<file path="config.mk">
export PLATFORM = ihp-sg13g2
export DESIGN_NAME = uart_rx_fifo
export DESIGN_NICKNAME = d
export VERILOG_FILES = /design/src/rtl/uart_pkg.sv /design/src/rtl/uart_rx_sync_fifo.sv /design/src/rtl/uart_rx_fifo.sv
export SDC_FILE = /design/constraint.sdc
export NUM_CORES = 1
export LEC_CHECK = 0
export BUFFER_PORTS_ARGS = -buffer_cell sg13g2_buf_2
export CORE_MARGIN = 20
export CORE_UTILIZATION = 30
export CTS_CLUSTER_SIZE = 4
export DETAILED_ROUTE_END_ITERATION = 6
export GPL_TIMING_DRIVEN = 0
export PLACE_DENSITY = 0.5
export SLEW_MARGIN = 5
export SYNTH_ARGS = -nofsm -noshare
export SYNTH_HDL_FRONTEND = slang
export SYNTH_HIERARCHICAL = 1
export SYNTH_SLANG_ARGS = --single-unit
</file>
<file path="constraint.sdc">
create_clock -name clock -period 2.34 [get_ports clock]
set_input_delay 0.117 -clock clock [delete_from_list [all_inputs] [get_ports clock]]
set_output_delay 0.117 -clock clock [all_outputs]
set_load 0.005 [all_outputs]
</file>
<file path="src/rtl/uart_pkg.sv">
// Shared UART receiver definitions: state encoding, frame width and the
// bit-period helper used to size the receive timer.
package uart_pkg;

    localparam int UART_DATA_BITS = 8;

    typedef enum logic [2:0] {
        ST_IDLE      = 3'd0,
        ST_START     = 3'd1,
        ST_DATA      = 3'd2,
        ST_PARITY    = 3'd3,
        ST_STOP      = 3'd4,
        ST_WAIT_IDLE = 3'd5
    } uart_rx_state_e;

    function automatic int uart_cycles_per_bit(input int clock_frequency, input int baud_rate);
        return clock_frequency / baud_rate;
    endfunction

endpackage

</file>
<file path="src/rtl/uart_rx_sync_fifo.sv">
// Single-clock byte FIFO with extra-MSB pointers; a pop frees the slot a
// simultaneous push into a full FIFO needs, so both are accepted together.
module uart_rx_sync_fifo #(
    parameter int DEPTH = 8,
    parameter int WIDTH = 8
) (
    input  logic                     clk_i,
    input  logic                     rst_n_i,
    input  logic                     push_i,
    input  logic [WIDTH-1:0]         push_data_i,
    input  logic                     pop_i,
    output logic [WIDTH-1:0]         head_o,
    output logic                     empty_o,
    output logic                     full_o,
    output logic [$clog2(DEPTH):0]   count_o
);

    localparam int AW = $clog2(DEPTH);

    logic [WIDTH-1:0] mem_q [DEPTH];
    logic [AW:0]      wr_ptr_q;
    logic [AW:0]      rd_ptr_q;
    logic             do_push;
    logic             do_pop;

    assign empty_o = (wr_ptr_q == rd_ptr_q);
    assign full_o  = (wr_ptr_q[AW-1:0] == rd_ptr_q[AW-1:0]) && (wr_ptr_q[AW] != rd_ptr_q[AW]);
    assign count_o = wr_ptr_q - rd_ptr_q;
    assign head_o  = mem_q[rd_ptr_q[AW-1:0]];

    assign do_pop  = pop_i && !empty_o;
    assign do_push = push_i && (!full_o || do_pop);

    always_ff @(posedge clk_i or negedge rst_n_i) begin
        if (!rst_n_i) begin
            wr_ptr_q <= '0;
            rd_ptr_q <= '0;
            for (int i = 0; i < DEPTH; i++) mem_q[i] <= '0;
        end else begin
            if (do_push) begin
                mem_q[wr_ptr_q[AW-1:0]] <= push_data_i;
                wr_ptr_q                <= wr_ptr_q + {{AW{1'b0}}, 1'b1};
            end
            if (do_pop) rd_ptr_q <= rd_ptr_q + {{AW{1'b0}}, 1'b1};
        end
    end

endmodule

</file>
<file path="src/rtl/uart_rx_fifo.sv">
// UART receiver with sticky error flags feeding a byte FIFO.
// Define UART_RX_PARITY_EN for 8E1 frames; otherwise 8N1 and parity_error is 0.
//
// state        | meaning
// IDLE         | line high, waiting for a start edge
// START        | timing to start-bit middle, rejects glitches
// DATA         | sampling 8 data bits LSB first
// PARITY       | sampling the even-parity bit (parity builds only)
// STOP         | sampling the stop bit, push or flag framing error
// WAIT_IDLE    | after a framing error, waiting for the line to return high
import uart_pkg::*;

module uart_rx_fifo #(
    parameter int CLOCK_FREQUENCY = 50000000,
    parameter int UART_BAUD_RATE  = 9600,
    parameter int FIFO_DEPTH      = 8
) (
    input  logic                          clock,
    input  logic                          reset,
    input  logic                          uart_rx,
    output logic [UART_DATA_BITS-1:0]     rx_data,
    output logic                          rx_valid,
    input  logic                          rx_ready,
    output logic [$clog2(FIFO_DEPTH):0]   rx_count,
    output logic                          frame_error,
    output logic                          overrun_error,
    output logic                          parity_error,
    input  logic                          error_clear
);

    localparam int CPB = uart_cycles_per_bit(CLOCK_FREQUENCY, UART_BAUD_RATE);
    localparam int TW  = $clog2(CPB + 1);
    localparam logic [TW-1:0] FULL_LOAD = TW'(CPB - 1);
    localparam logic [TW-1:0] HALF_LOAD = TW'(CPB / 2 - 1);
    localparam logic [2:0]    LAST_BIT  = 3'(UART_DATA_BITS - 1);

    logic                      sync1_q, sync2_q;
    uart_rx_state_e            state_q, state_d;
    logic [TW-1:0]             timer_q, timer_d;
    logic [2:0]                bit_idx_q, bit_idx_d;
    logic [UART_DATA_BITS-1:0] shift_q, shift_d;
    logic                      frame_error_q, overrun_error_q;
    logic                      tc;
    logic                      push;
    logic                      frame_set;
    logic                      overrun_set;
    logic                      fifo_empty;
    logic                      fifo_full;
`ifdef UART_RX_PARITY_EN
    logic                      parity_set;
    logic                      parity_error_q;
`endif

    assign tc = (timer_q == '0);

    always_comb begin
        state_d   = state_q;
        timer_d   = tc ? FULL_LOAD : timer_q - TW'(1);
        bit_idx_d = bit_idx_q;
        shift_d   = shift_q;
        push      = 1'b0;
        frame_set = 1'b0;
`ifdef UART_RX_PARITY_EN
        parity_set = 1'b0;
`endif
        case (state_q)
            ST_IDLE: begin
                timer_d = HALF_LOAD;
                if (!sync2_q) state_d = ST_START;
            end
            ST_START: begin
                if (tc) begin
                    bit_idx_d = '0;
                    state_d   = sync2_q ? ST_IDLE : ST_DATA;
                end
            end
            ST_DATA: begin
                if (tc) begin
                    shift_d   = {sync2_q, shift_q[UART_DATA_BITS-1:1]};
                    bit_idx_d = bit_idx_q + 3'd1;
`ifdef UART_RX_PARITY_EN
                    if (bit_idx_q == LAST_BIT) state_d = ST_PARITY;
`else
                    if (bit_idx_q == LAST_BIT) state_d = ST_STOP;
`endif
                end
            end
`ifdef UART_RX_PARITY_EN
            ST_PARITY: begin
                if (tc) begin
                    parity_set = (sync2_q != ^shift_q);
                    state_d    = ST_STOP;
                end
            end
`endif
            ST_STOP: begin
                if (tc) begin
                    if (sync2_q) begin
                        push    = 1'b1;
                        state_d = ST_IDLE;
                    end else begin
                        frame_set = 1'b1;
                        state_d   = ST_WAIT_IDLE;
                    end
                end
            end
            ST_WAIT_IDLE: begin
                if (sync2_q) state_d = ST_IDLE;
            end
            default: state_d = ST_IDLE;
        endcase
    end

    // A pop in the push cycle makes room, so only an unserved full FIFO overruns.
    assign overrun_set = push && fifo_full && !rx_ready;

    always_ff @(posedge clock or negedge reset) begin
        if (!reset) begin
            sync1_q         <= 1'b1;
            sync2_q         <= 1'b1;
            state_q         <= ST_IDLE;
            timer_q         <= '0;
            bit_idx_q       <= '0;
            shift_q         <= '0;
            frame_error_q   <= 1'b0;
            overrun_error_q <= 1'b0;
        end else begin
            sync1_q         <= uart_rx;
            sync2_q         <= sync1_q;
            state_q         <= state_d;
            timer_q         <= timer_d;
            bit_idx_q       <= bit_idx_d;
            shift_q         <= shift_d;
            frame_error_q   <= frame_set   | (frame_error_q   & ~error_clear);
            overrun_error_q <= overrun_set | (overrun_error_q & ~error_clear);
        end
    end

`ifdef UART_RX_PARITY_EN
    always_ff @(posedge clock or negedge reset) begin
        if (!reset) parity_error_q <= 1'b0;
        else        parity_error_q <= parity_set | (parity_error_q & ~error_clear);
    end
    assign parity_error = parity_error_q;
`else
    assign parity_error = 1'b0;
`endif

    assign frame_error   = frame_error_q;
    assign overrun_error = overrun_error_q;
    assign rx_valid      = !fifo_empty;

    uart_rx_sync_fifo #(
        .DEPTH (FIFO_DEPTH),
        .WIDTH (UART_DATA_BITS)
    ) u_fifo (
        .clk_i       (clock),
        .rst_n_i     (reset),
        .push_i      (push),
        .push_data_i (shift_q),
        .pop_i       (rx_ready),
        .head_o      (rx_data),
        .empty_o     (fifo_empty),
        .full_o      (fifo_full),
        .count_o     (rx_count)
    );

endmodule

</file>
==> impl_results.md, run 1 <==
* Post-synthesis mux area share at 23.0%
* Worst skew pair latency at 0.30 ns
* Layout Skew at 0.00438 ns
* Initial DRC count at 112
* CTS buffer count at 17
* Worst setup margin at 0.281 ns
* Main combinational cell family by area after synthesis: multiplexers
* Core Region at 29,400 um^2
* Synth Cell Area at 8980 um^2
* Final WL at 15,800 um
* Nets at 466
* Synth warn at 4
* Hpwl dp at 10,700 um
* Startpoint Class: flip-flop
* CP Capture Type: flip-flop
* Seq/Total Area, Yosys at 56.2%
* GP Congestion at 0.467
* # DRC at 0
* Syn-to-layout area delta at 14.8%
* Die area at 45,400 um^2
* Post-synth cell types at 31
* Max incr delay on CP at 0.36 ns
* Cells after Synth at 381
* Mean Syn Cell Area at 23.6 um^2
* Syn_nets at 386
* Complex-gate fraction of the synthesized area at 2.71%
* Status: finished, violations left
* Xor/xnor cell area share of the yosys netlist at 3.56%
* I/O Buffers at 19
* Dpl ws at -0.249 ns
* Pwr Total at 5.06 mW
* Final Instance Count excl. Fillers at 468
* Period utilization at 88.0%
* Row count at 45
* Max_cap viols at 0
* DR vias/cell at 6.77
* Hold slack at 0.0197 ns
* WS Path Type: reg2reg
* Routed wire length per instance at 33.7 um
* Share of layout cells above drive strength 1 at 11.8%
* Worst VDD drop at 5210 uV
* Leak at 1260 nW
* Taps Inserted at 0
* Cell Chain, Critical Path: nor4_2, nand4_1, nor4_2, buf_2, buf_1, nand4_1, nor2_2, buf_8, mux2_1
* Fin. Hold Viols at 0
* Hold Path Depth at 3
* Starting Density at 30.5%
* Worst slew pin tran at 0.670 ns
* Clock sinks at 103
* GR Overflow Total at 0
* Total iterations of the first detailed-routing run at 4
* Req. time, crit path at 2.52 ns
* Worst reg2reg startpoint: timer_q[0]$_DFF_PN0_
* Top Ports at 21
* H-tree depth at 4
* Slew Limit Headroom at 73.3%
* Final Slew Violations at 0
* WHS Endpoint: overrun_error$_DFF_PN0_
* PwrDens at 491 nW/um^2
* Initial antenna violation count at 0
* Worst r2r dst: u_fifo/mem_q[7]$_DFFE_PN0P_
* Die Width at 213 um
* Worst reg2reg path depth at 9
* Min-delay src: error_clear
* Vias after detailed routing at 3,169
* Max-fanout violation count at 1
* Vias in the first global route at 3,470
* #FFs+latches synth at 103
* Longest Clk Path Bufs at 2
* DP Cell Count at 436
* Min Tclk post-route at 2.06 ns
* Die Height at 213 um
* Post-route ant nets at 0
* Violated checks: fanout limit
* Reg-to-reg slack, setup at 0.28 ns
* Simple-gate portion of the synthesized area at 11.5%
* Hold/Removal Path Class: in2reg
* Largest net degree at the start of global routing at 17
* Root Buffer: buf_8
* Clock Pin Slew Worst Setup and Hold Paths at 0.03 ns
* RSZ-0062 raised after global routing: false
* Antenna cells at 0
* Count of final setup violators at 0
* CP arrival at 2.24 ns
* First-pass GRT wire length at 23,800 um
* GRT Overall Usage at 4.80%
* Critical Path Fanout Max at 8
* CTS tree: built
* Max frequency at 486 MHz
* Slowest cell on the critical path: nand4_1
==> placed cells by master (no fill, tap or decap), types with 3 or more instances in the layout <==
master,n
nor3_1,4
buf_4,4
and4_1,3
dfrbpq_1,103
or4_1,7
xnor2_1,14
nand4_1,10
xor2_1,8
buf_1,47
nand2b_1,7
nor2_2,3
or3_1,3
nor2b_1,6
mux4_1,16
nor4_2,4
nor2_1,18
inv_1,19
buf_8,6
nand3_1,13
nand2_1,18
buf_16,16
mux2_1,80
o21ai_1,18
buf_2,22
a21oi_1,6
==> flip-flops by register name (all words and copies together) (netlist names) <==
register	flops
u_fifo/mem_q	64
bit_idx_q	3
frame_error	1
shift_q	8
sync1_q	1
timer_q	13
sync2_q	1
overrun_error	1
state_q	3
u_fifo/rd_ptr_q	4
u_fifo/wr_ptr_q	4
==> final cells by class <==
class,count,area [um^2]
buffer,18,212
clock buffer,17,749
clock inverter,9,49.0
fill,1791,19100
inverter,10,54.4
multi-input combinational,249,3670
sequential,103,5050
tie,1,7.26
timing repair buffer,61,521
==> per-stage QoR <==
stage / util, % / cell area (um^2) / TNS [ns]
floorplan: - / 8980 / 0
global placement: 31.1 / 9150 / -5.77
detailed placement: 32.0 / 9410 / -4.84
CTS: 35.0 / 10300 / 0
global route: 35.1 / 10300 / 0
finish: 35.1 / 10300 / 0
==> what timing repair did <==
| action | in CTS | in global routing |
|---|---|---|
| setup buffers | 2 | 3 |
| pin swaps | 3 | 1 |
| hold endpoints to repair | 1 | 0 |
| setup endpoints to repair | 40 | 40 |
| resized for setup | 1 | 0 |
| hold buffers | 1 | 0 |
==> kinds of logic (layout without fill, tap and decap cells) <==
| kind of cell | count (synthesis) | count (layout) |
|---|---|---|
| flops | 103 | 103 |
| mux | 96 | 96 |
| compound gates | 26 | 26 |
| xor+xnor | 22 | 22 |
| simple gates | 105 | 105 |
| buf+inv | 28 | 115 |
| other cells | 1 | 1 |
==> per-layer routing <==
| layer | wire [um] | up-vias | global-route usage, % |
|---|---|---|---|
| Metal2 | 8510 | 1474 | 11.7 |
| Metal3 | 6960 | 48 | 7.85 |
| Metal1 | - | 1647 | - |
| Metal5 | 0 | - | 0 |
| Metal4 | 305 | 0 | 0.0886 |
==> worst max-delay path: cells and delay by family (launching register included) <==
kind	cells	cell delay [ns]
simple gates	5	1.22
mux	1	0.16
buf+inv	3	0.35
flops	1	0.22
==> cells in the mapped netlist <==
master | n | area share [%]
mux2_1 | 80 | 16
nand4_1 | 10 | 1.2
nor4_2 | 3 | 0.73
xnor2_1 | 14 | 2.3
and2_1 | 1 | 0.10
or2_1 | 2 | 0.20
buf_1 | 9 | 0.73
a21oi_1 | 6 | 0.61
buf_4 | 4 | 0.65
nand3b_1 | 2 | 0.28
nor2_1 | 18 | 1.5
and4_1 | 3 | 0.49
buf_8 | 3 | 0.79
or3_1 | 3 | 0.42
nor2b_1 | 6 | 0.61
tielo | 1 | 0.081
nor3_1 | 4 | 0.40
nand2b_1 | 7 | 0.71
or4_1 | 7 | 1.1
xor2_1 | 8 | 1.3
nor2_2 | 3 | 0.36
o21ai_1 | 18 | 1.8
buf_2 | 2 | 0.20
mux4_1 | 16 | 6.8
nand2_1 | 18 | 1.5
and3_1 | 2 | 0.28
a21o_1 | 2 | 0.28
nand3_1 | 13 | 1.3
inv_1 | 10 | 0.61
dfrbpq_1 | 103 | 56
nor4_1 | 3 | 0.36
==> worst max-delay path by stage <==
stage                                     from                           end  slack (ns)  depth (start not counted)
final                     timer_q[0]$_DFF_PN0_   u_fifo/mem_q[7]$_DFFE_PN0P_        0.28                          9
after global placement    timer_q[0]$_DFF_PN0_   u_fifo/mem_q[2]$_DFFE_PN0P_       -0.26                          6
after detailed placement  timer_q[0]$_DFF_PN0_   u_fifo/mem_q[6]$_DFFE_PN0P_       -0.25                          6
after global routing      timer_q[0]$_DFF_PN0_   u_fifo/mem_q[7]$_DFFE_PN0P_        0.07                          9
after CTS                 timer_q[0]$_DFF_PN0_  u_fifo/mem_q[61]$_DFFE_PN0P_        0.12                          9
after floorplan           timer_q[0]$_DFF_PN0_   u_fifo/mem_q[1]$_DFFE_PN0P_        0.46                          6
==> power by group <==
group          internal (mW)  total, mW  switching (mW)
clock                   1.03       1.56           0.524
combinational          0.506      0.869           0.363
sequential              2.55       2.64          0.0839
No activity file was read; power rests on OpenSTA's default activity.
==> run 2: changes to the inputs <==
--- a/config.mk
+++ b/config.mk
@@ -8,11 +8,13 @@
 export BUFFER_PORTS_ARGS = -buffer_cell sg13g2_buf_2
 export CORE_MARGIN = 20
 export CORE_UTILIZATION = 30
+export CTS_BUF_LIST = sg13g2_buf_4
 export CTS_CLUSTER_SIZE = 4
 export DETAILED_ROUTE_END_ITERATION = 6
+export GPL_ROUTABILITY_DRIVEN = 0
 export GPL_TIMING_DRIVEN = 0
 export PLACE_DENSITY = 0.5
-export SLEW_MARGIN = 5
+export SLEW_MARGIN = 20
 export SYNTH_ARGS = -nofsm -noshare
 export SYNTH_HDL_FRONTEND = slang
 export SYNTH_HIERARCHICAL = 1
==> run 2 against run 1 <==
Against the previous run: the flow still finishes with violations (fanout limit); via count up 0.13%; power shrank 18%; final area down 4.6%; combinational power is essentially flat.
==> impl_results.md, run 2 (synthesized netlist as in run 1, its figures left out) <==
* Status: finished, violations left (unchanged)
* Violated checks: fanout limit (unchanged)
* Max_cap viols at 0 (unchanged)
* I/O Buffers at 19 (unchanged)
* GRT Metal4 Usage at 0% (was 0.0886%)
* Initial antenna violation count at 0 (unchanged)
* Syn-to-layout area delta at 9.48% (was 14.8%)
* Root Buffer: buf_4 (was buf_8)
* Cell Chain, Critical Path: nor4_2, nand4_1, nor4_2, buf_2, buf_1, nand4_1, nor2_2, buf_8, mux2_1 (unchanged)
* Core Region at 29,400 um^2 (unchanged)
* Worst skew pair latency at 0.30 ns (about the same)
* Longest Clk Path Bufs at 2 (unchanged)
* Clock power share at 16.2% (was 30.8%)
* CTS tree: built (unchanged)
* Max-fanout violation count at 1 (unchanged)
* CP arrival at 2.26 ns (was 2.24 ns)
* Top flop regs: u_fifo/mem_q: 64 flops, timer_q: 13 flops, shift_q: 8 flops (unchanged)
* First-pass GRT wire length at 23,700 um (was 23,800 um)
* PwrDens at 424 nW/um^2 (was 491 nW/um^2)
* Vias after detailed routing at 3,173 (was 3,169)
* Starting Density at 30.5% (unchanged)
* Combinational power share at 20.9% (was 17.2%)
* Setup crit start: timer_q[0]$_DFF_PN0_ (unchanged)
* Die Width at 213 um (unchanged)
* CP Capture Type: flip-flop (unchanged)
* Routed wire length per instance at 33.3 um (was 33.7 um)
* Die area at 45,400 um^2 (unchanged)
* Worst slew pin tran at 0.683 ns (was 0.670 ns)
* Most Crowded Layer GR: Metal2 (unchanged)
* Hpwl dp at 10,700 um (unchanged)
* DR vias/cell at 6.75 (was 6.77)
* Fill cell count at 1,831 (was 1,791)
* Vias in the first global route at 3,476 (was 3,470)
* Worst reg2reg path depth at 9 (unchanged)
* Final Core Density at 33.4% (was 35.1%)
* Internal Power at 3.32 mW (was 4.09 mW)
* Leak at 1280 nW (was 1260 nW)
* TNS Setup at 0 ns (unchanged)
* WS Path Type: reg2reg (unchanged)
* Initial DRC count at 108 (was 112)
* Slowest cell on the critical path: nand4_1 (unchanged)
* Min Tclk post-route at 2.08 ns (was 2.06 ns)
* Startpoint Class: flip-flop (unchanged)
* Worst VDD drop at 5110 uV (was 5210 uV)
* GR Layer Usage Metal3 at 7.84% (was 7.85%)
* Most flops, register: u_fifo/mem_q (unchanged)
* Clock Pin Slew Worst Setup and Hold Paths at 0.05 ns (was 0.03 ns)
* Post-route ant nets at 0 (unchanged)
* # DRC at 0 (unchanged)
* Largest net degree at the start of global routing at 17 (unchanged)
* Nets at 468 (was 466)
* Total iterations of the first detailed-routing run at 4 (unchanged)
* Antenna cells at 0 (unchanged)
* Slew Limit Headroom at 72.8% (was 73.3%)
* Hold/Removal Path Class: in2reg (unchanged)
* Commonest non-fill, non-tap cell in the layout: dfrbpq_1 (unchanged)
* Row count at 45 (unchanged)
* Worst reg2reg startpoint: timer_q[0]$_DFF_PN0_ (unchanged)
* Sequential share of power at 62.9% (was 52.1%)
* Sw Share at 20.2% (was 19.2%)
* Count of final setup violators at 0 (unchanged)
* Hold Path Depth at 3 (unchanged)
* Area of the multi-input gates at 3670 um^2 (unchanged)
* Sequential cell area at 5050 um^2 (unchanged)
* Max reg flops at 64 (unchanged)
* Switching power at 0.842 mW (was 0.970 mW)
* GR Util Metal2 at 11.6% (was 11.7%)
* Max incr delay on CP at 0.37 ns (was 0.36 ns)
* Layout Skew at 0.00461 ns (was 0.00438 ns)
* H-tree depth at 4 (unchanged)
* RSZ-0062 raised after global routing: false (unchanged)
* GRT Overall Usage at 4.76% (was 4.80%)
* Taps Inserted at 0 (unchanged)
* CTS buffer count at 17 (unchanged)
* GR Overflow Total at 0 (unchanged)
* Top Ports at 21 (unchanged)
* Fin. Hold Viols at 0 (unchanged)
* Die Height at 213 um (unchanged)
* Hold slack at 0.0518 ns (was 0.0197 ns)
* Min-delay src: rx_ready (was error_clear)
* Critical Path Fanout Max at 8 (unchanged)
* Max frequency at 481 MHz (was 486 MHz)
* Req. time, crit path at 2.53 ns (was 2.52 ns)
* Most frequent cells in the layout: dfrbpq_1, mux2_1, buf_1 (unchanged)
* Period utilization at 88.8% (was 88.0%)
* Final WL at 15,700 um (was 15,800 um)
* Clock sinks at 103 (unchanged)
* Final Slew Violations at 0 (unchanged)
* Share of layout cells above drive strength 1 at 11.7% (was 11.8%)
## run 2: changes by cell type in the layout (fill, tap and decap cells not counted), sizes merged
cell	delta
dlygate4sd3	+1
buf	+1
## run 2: cell type report
cell class,count,area share (%)
Tie cell,1,0.0738
Multi-Input combinational cell,249,37.3
Clock inverter,9,0.498
Sequential cell,103,51.3
Inverter,10,0.554
Clock buffer,17,2.51
Timing Repair Buffer,63,5.54
Buffer,18,2.16
## run 2: repair_timing
item	in CTS	in global routing
setup buffers	2	4
gates resized for setup	1	0
pin swaps	3	1
hold buffers	2	0
endpoints found under the setup margin	40	40
endpoints found under the hold margin	3	0
cloned	0	0
## run 2: per-stage QoR
| stage | cell area (um^2) | setup slack [ns] | cells | power, mW |
|---|---|---|---|---|
| 6_report | 9830 | 0.263 | 470 | 4.17 |
| 2_1_floorplan | 8980 | 0.456 | 381 | 3.29 |
| 3_5_place_dp | 9410 | -0.249 | 436 | 3.55 |
| 4_1_cts | 9800 | 0.113 | 466 | 4.20 |
| 5_1_grt | 9830 | 0.0479 | 470 | 4.32 |
| 3_3_place_gp | 9150 | -0.264 | 400 | 3.52 |
## run 2: final timing paths
path / endpoint / slack [ns]
worst max-delay path: u_fifo/mem_q[2]$_DFFE_PN0P_ / 0.26
worst min-delay path: u_fifo/rd_ptr_q[0]$_DFFE_PN0P_ / 0.05
worst max register to register: u_fifo/mem_q[2]$_DFFE_PN0P_ / 0.26
worst min register to register: sync2_q$_DFF_PN1_ / 0.20
max in group asynchronous: u_fifo/mem_q[40]$_DFFE_PN0P_ / 1.49
min in group asynchronous: u_fifo/mem_q[46]$_DFFE_PN0P_ / 0.29
## run 2: worst max-delay path: cells and delay by family (launching register included)
kind / cells / cell delay [ns]
mux: 1 / 0.16
flops: 1 / 0.23
buf+inv: 3 / 0.34
simple gates: 5 / 1.24
## run 2: power by group through the flow
stage               registers, mW  clock network (mW)  logic, mW
floorplan                    2.64                   0      0.656
global placement             2.66                   0      0.861
detailed placement           2.66                   0      0.889
CTS                          2.62               0.692      0.891
global route                 2.63               0.752      0.939
finish                       2.62               0.674      0.870
## run 2: layer usage
metal   wire (um)  vias to the layer above  share of wire [%]
Metal5          0                        -                  0
Metal4        199                        0                1.3
Metal3       6890                       31                 44
Metal2       8570                     1492                 55
Metal1          -                     1650                  -
==> run 3: changes to the inputs <==
--- a/config.mk
+++ b/config.mk
@@ -13,7 +13,7 @@
 export DETAILED_ROUTE_END_ITERATION = 6
 export GPL_ROUTABILITY_DRIVEN = 0
 export GPL_TIMING_DRIVEN = 0
-export PLACE_DENSITY = 0.5
+export PLACE_DENSITY = 0.51
 export SLEW_MARGIN = 20
 export SYNTH_ARGS = -nofsm -noshare
 export SYNTH_HDL_FRONTEND = slang
==> constraint.sdc (replaced) <==
create_clock -name clock -period 1.7 [get_ports clock]
set_input_delay 0.085 -clock clock [delete_from_list [all_inputs] [get_ports clock]]
set_output_delay 0.085 -clock clock [all_outputs]
set_load 0.005 [all_outputs]
==> run 3 against run 2 <==
Against the previous run: clock power grew 41%; non-clock buffer count grew 11; the run still ends with fanout limit unresolved; largest cell class unchanged; final cell count grew 3.6%; highest routed layer unchanged; critical path type unchanged; critical path depth grew 2; combinational power grew 44%; fmax grew 30%; power grew 40%; count of clock-buffer cells in the layout is the same; die area is the same; critical endpoint is now u_fifo/mem_q[58]$_DFFE_PN0P_.
==> impl_results.md, run 3 (synthesized netlist as in run 1, its figures left out) <==
* CTS buffer count at 17 (unchanged)
* Clock sinks at 103 (unchanged)
* Share of layout cells above drive strength 1 at 15.2% (was 11.7%)
* Sequential share of power at 62.2% (was 62.9%)
* Internal Power at 4.63 mW (was 3.32 mW)
* DP Cell Count at 435 (was 436)
* Critical Path Fanout Max at 8 (unchanged)
* Longest Clk Path Bufs at 2 (unchanged)
* Combinational power share at 21.5% (was 20.9%)
* Worst path bufs/invs at 4 (was 3)
* Max_cap viols at 0 (unchanged)
* Switching power at 1.19 mW (was 0.842 mW)
* Count of final setup violators at 0 (unchanged)
* Die Width at 213 um (unchanged)
* Hpwl dp at 10,800 um (was 10,700 um)
* CP Depth at 11 (was 9)
* Final Instance Count excl. Fillers at 487 (was 470)
* Vias in the first global route at 3,500 (was 3,476)
* Taps Inserted at 0 (unchanged)
* RSZ-0062 raised after global routing: true (was false)
* Top flop regs: u_fifo/mem_q: 64 flops, timer_q: 13 flops, shift_q: 8 flops (unchanged)
* Total iterations of the first detailed-routing run at 4 (unchanged)
* Setup crit start: timer_q[2]$_DFF_PN0_ (was timer_q[0]$_DFF_PN0_)
* Most flops, register: u_fifo/mem_q (unchanged)
* Worst setup margin at 0.106 ns (was 0.263 ns)
* Hold/Removal Path Class: in2reg (unchanged)
* Root Buffer: buf_4 (unchanged)
* GRT Overall Usage at 4.90% (was 4.76%)
* GR Overflow Total at 0 (unchanged)
* Max-fanout violation count at 1 (unchanged)
* CP Capture Type: flip-flop (unchanged)
* Startpoint Class: flip-flop (unchanged)
* PwrDens at 579 nW/um^2 (was 424 nW/um^2)
* Cell Chain, Critical Path: nor4_2, nand4_1, buf_2, nor4_2, buf_2, inv_4, nor2_2, nand2b_1, or3_1, buf_8, mux2_1 (was nor4_2, nand4_1, nor4_2, buf_2, buf_1, nand4_1, nor2_2, buf_8, mux2_1)
* Top Ports at 21 (unchanged)
* # DRC at 0 (unchanged)
* Most frequent cells in the layout: dfrbpq_1, mux2_1, buf_1 (unchanged)
* Routed wl Metal3 at 7220 um (was 6890 um)
* Core Region at 29,400 um^2 (unchanged)
* Antenna cells at 0 (unchanged)
* Worst reg2reg startpoint: timer_q[2]$_DFF_PN0_ (was timer_q[0]$_DFF_PN0_)
* Worst reg2reg path depth at 11 (was 9)
* Fill cell count at 1,855 (was 1,831)
* CP delay by family, top: simple AND/OR/NAND/NOR gates (unchanged)
* Req. time, crit path at 1.88 ns (was 2.53 ns)
* Worst slew pin tran at 0.478 ns (was 0.683 ns)
* Max reg flops at 64 (unchanged)
* Row count at 45 (unchanged)
* Fin. Hold Viols at 0 (unchanged)
* Commonest non-fill, non-tap cell in the layout: dfrbpq_1 (unchanged)
* Hold Path Depth at 3 (unchanged)
* CP arrival at 1.77 ns (was 2.26 ns)
* Initial DRC count at 114 (was 108)
* WS Path Type: reg2reg (unchanged)
* Pwr Total at 5.82 mW (was 4.17 mW)
* H-tree depth at 4 (unchanged)
* Die area at 45,400 um^2 (unchanged)
* Final Slew Violations at 0 (unchanged)
* Post-route ant nets at 0 (unchanged)
* Initial antenna violation count at 0 (unchanged)
* Max incr delay on CP at 0.20 ns (was 0.37 ns)
* Starting Density at 30.5% (unchanged)
* Worst VDD drop at 10,600 uV (was 5110 uV)
* Largest net degree at the start of global routing at 17 (unchanged)
* Leak at 1260 nW (was 1280 nW)
* Clock power share at 16.4% (was 16.2%)
* Clock Pin Slew Worst Setup and Hold Paths at 0.06 ns (was 0.05 ns)
* Worst skew pair latency at 0.30 ns (about the same)
* Syn-to-layout area delta at 11.9% (was 9.48%)
* Layout Skew at 0.00859 ns (was 0.00461 ns)
* Status: finished, violations left (unchanged)
* Routed wire length per instance at 32.6 um (was 33.3 um)
* Min-delay src: rx_ready (unchanged)
* Die Height at 213 um (unchanged)
* Vias after detailed routing at 3,238 (was 3,173)
* Slew Limit Headroom at 81.0% (was 72.8%)
* Hold slack at 0.0264 ns (was 0.0518 ns)
* First-pass GRT wire length at 24,600 um (was 23,700 um)
* Violated checks: fanout limit (unchanged)
* Final WL at 15,900 um (was 15,700 um)
* Nets at 479 (was 468)
* Period utilization at 93.8% (was 88.8%)
* Max frequency at 627 MHz (was 481 MHz)
* Sw Share at 20.5% (was 20.2%)
* Metal4 WL post-DR at 196 um (was 199 um)
* I/O Buffers at 19 (unchanged)
* CTS tree: built (unchanged)
* Slowest cell on the critical path: dfrbpq_2 (was nand4_1)
* Dpl ws at -0.594 ns (was -0.249 ns)
* DR vias/cell at 6.65 (was 6.75)
* Min Tclk post-route at 1.59 ns (was 2.08 ns)
* WL Metal2 at 8440 um (was 8570 um)
-- run 3: path summary, 6_finish.rpt --
| check | end | slack, ns |
|---|---|---|
| min | u_fifo/rd_ptr_q[0]$_DFFE_PN0P_ | 0.03 |
| max | u_fifo/mem_q[58]$_DFFE_PN0P_ | 0.11 |
| max reg2reg | u_fifo/mem_q[58]$_DFFE_PN0P_ | 0.11 |
| min reg2reg | sync2_q$_DFF_PN1_ | 0.20 |
| min in group asynchronous | u_fifo/mem_q[9]$_DFFE_PN0P_ | 0.27 |
| max in group asynchronous | state_q[1]$_DFFE_PN0P_ | 0.75 |
-- run 3: power by group through the flow --
stage | logic, mW | clock network (mW) | registers [mW]
CTS | 1.25 | 0.983 | 3.61
floorplan | 0.903 | 0 | 3.63
global placement | 1.17 | 0 | 3.66
finish | 1.25 | 0.953 | 3.62
detailed placement | 1.22 | 0 | 3.66
global route | 1.35 | 1.07 | 3.63
-- run 3: cell type report --
type                    instances  area, um^2  area share, %
flip-flops and latches        103        5050           50.3
multi-input cells             249        3680           36.6
repair buffers                 74         680           6.77
clock buffers                  17         247           2.46
plain buffers                  18         238           2.37
clock inverters                15        81.6          0.812
inverters                      10        59.9          0.596
tie cells                       1        7.26         0.0722
-- run 3: metal layers --
metal,track usage [%],vias to the layer above,share of wire [%]
Metal5,0,-,0
Metal2,11.8,1518,53
Metal1,-,1679,-
Metal3,8.17,41,46
Metal4,0,0,1.2
-- run 3: stage by stage --
step	area [um^2]	TNS (ns)	util, %
2_1_floorplan	8990	-0.167	-
3_3_place_gp	9170	-24.39	31.2
6_report	10100	0	34.2
5_1_grt	10100	-0.280	34.2
3_5_place_dp	9420	-24.11	32.0
4_1_cts	9910	0	33.7
-- run 3: worst reg2reg max path, delay by kind of cell, from the launching register on --
family                 cells  stage delay, ns
flip-flops                 1            0.20
buffers and inverters      4            0.38
AND/OR/NAND/NOR            6            0.75
multiplexers               1            0.14
-- run 3: what timing repair did --
action | CTS | global route
hold endpoints to repair | 3 | 0
setup buffers | 8 | 10
setup endpoints to repair | 83 | 73
pin swaps | 6 | 9
resized for setup | 10 | 14
hold buffers | 2 | 0
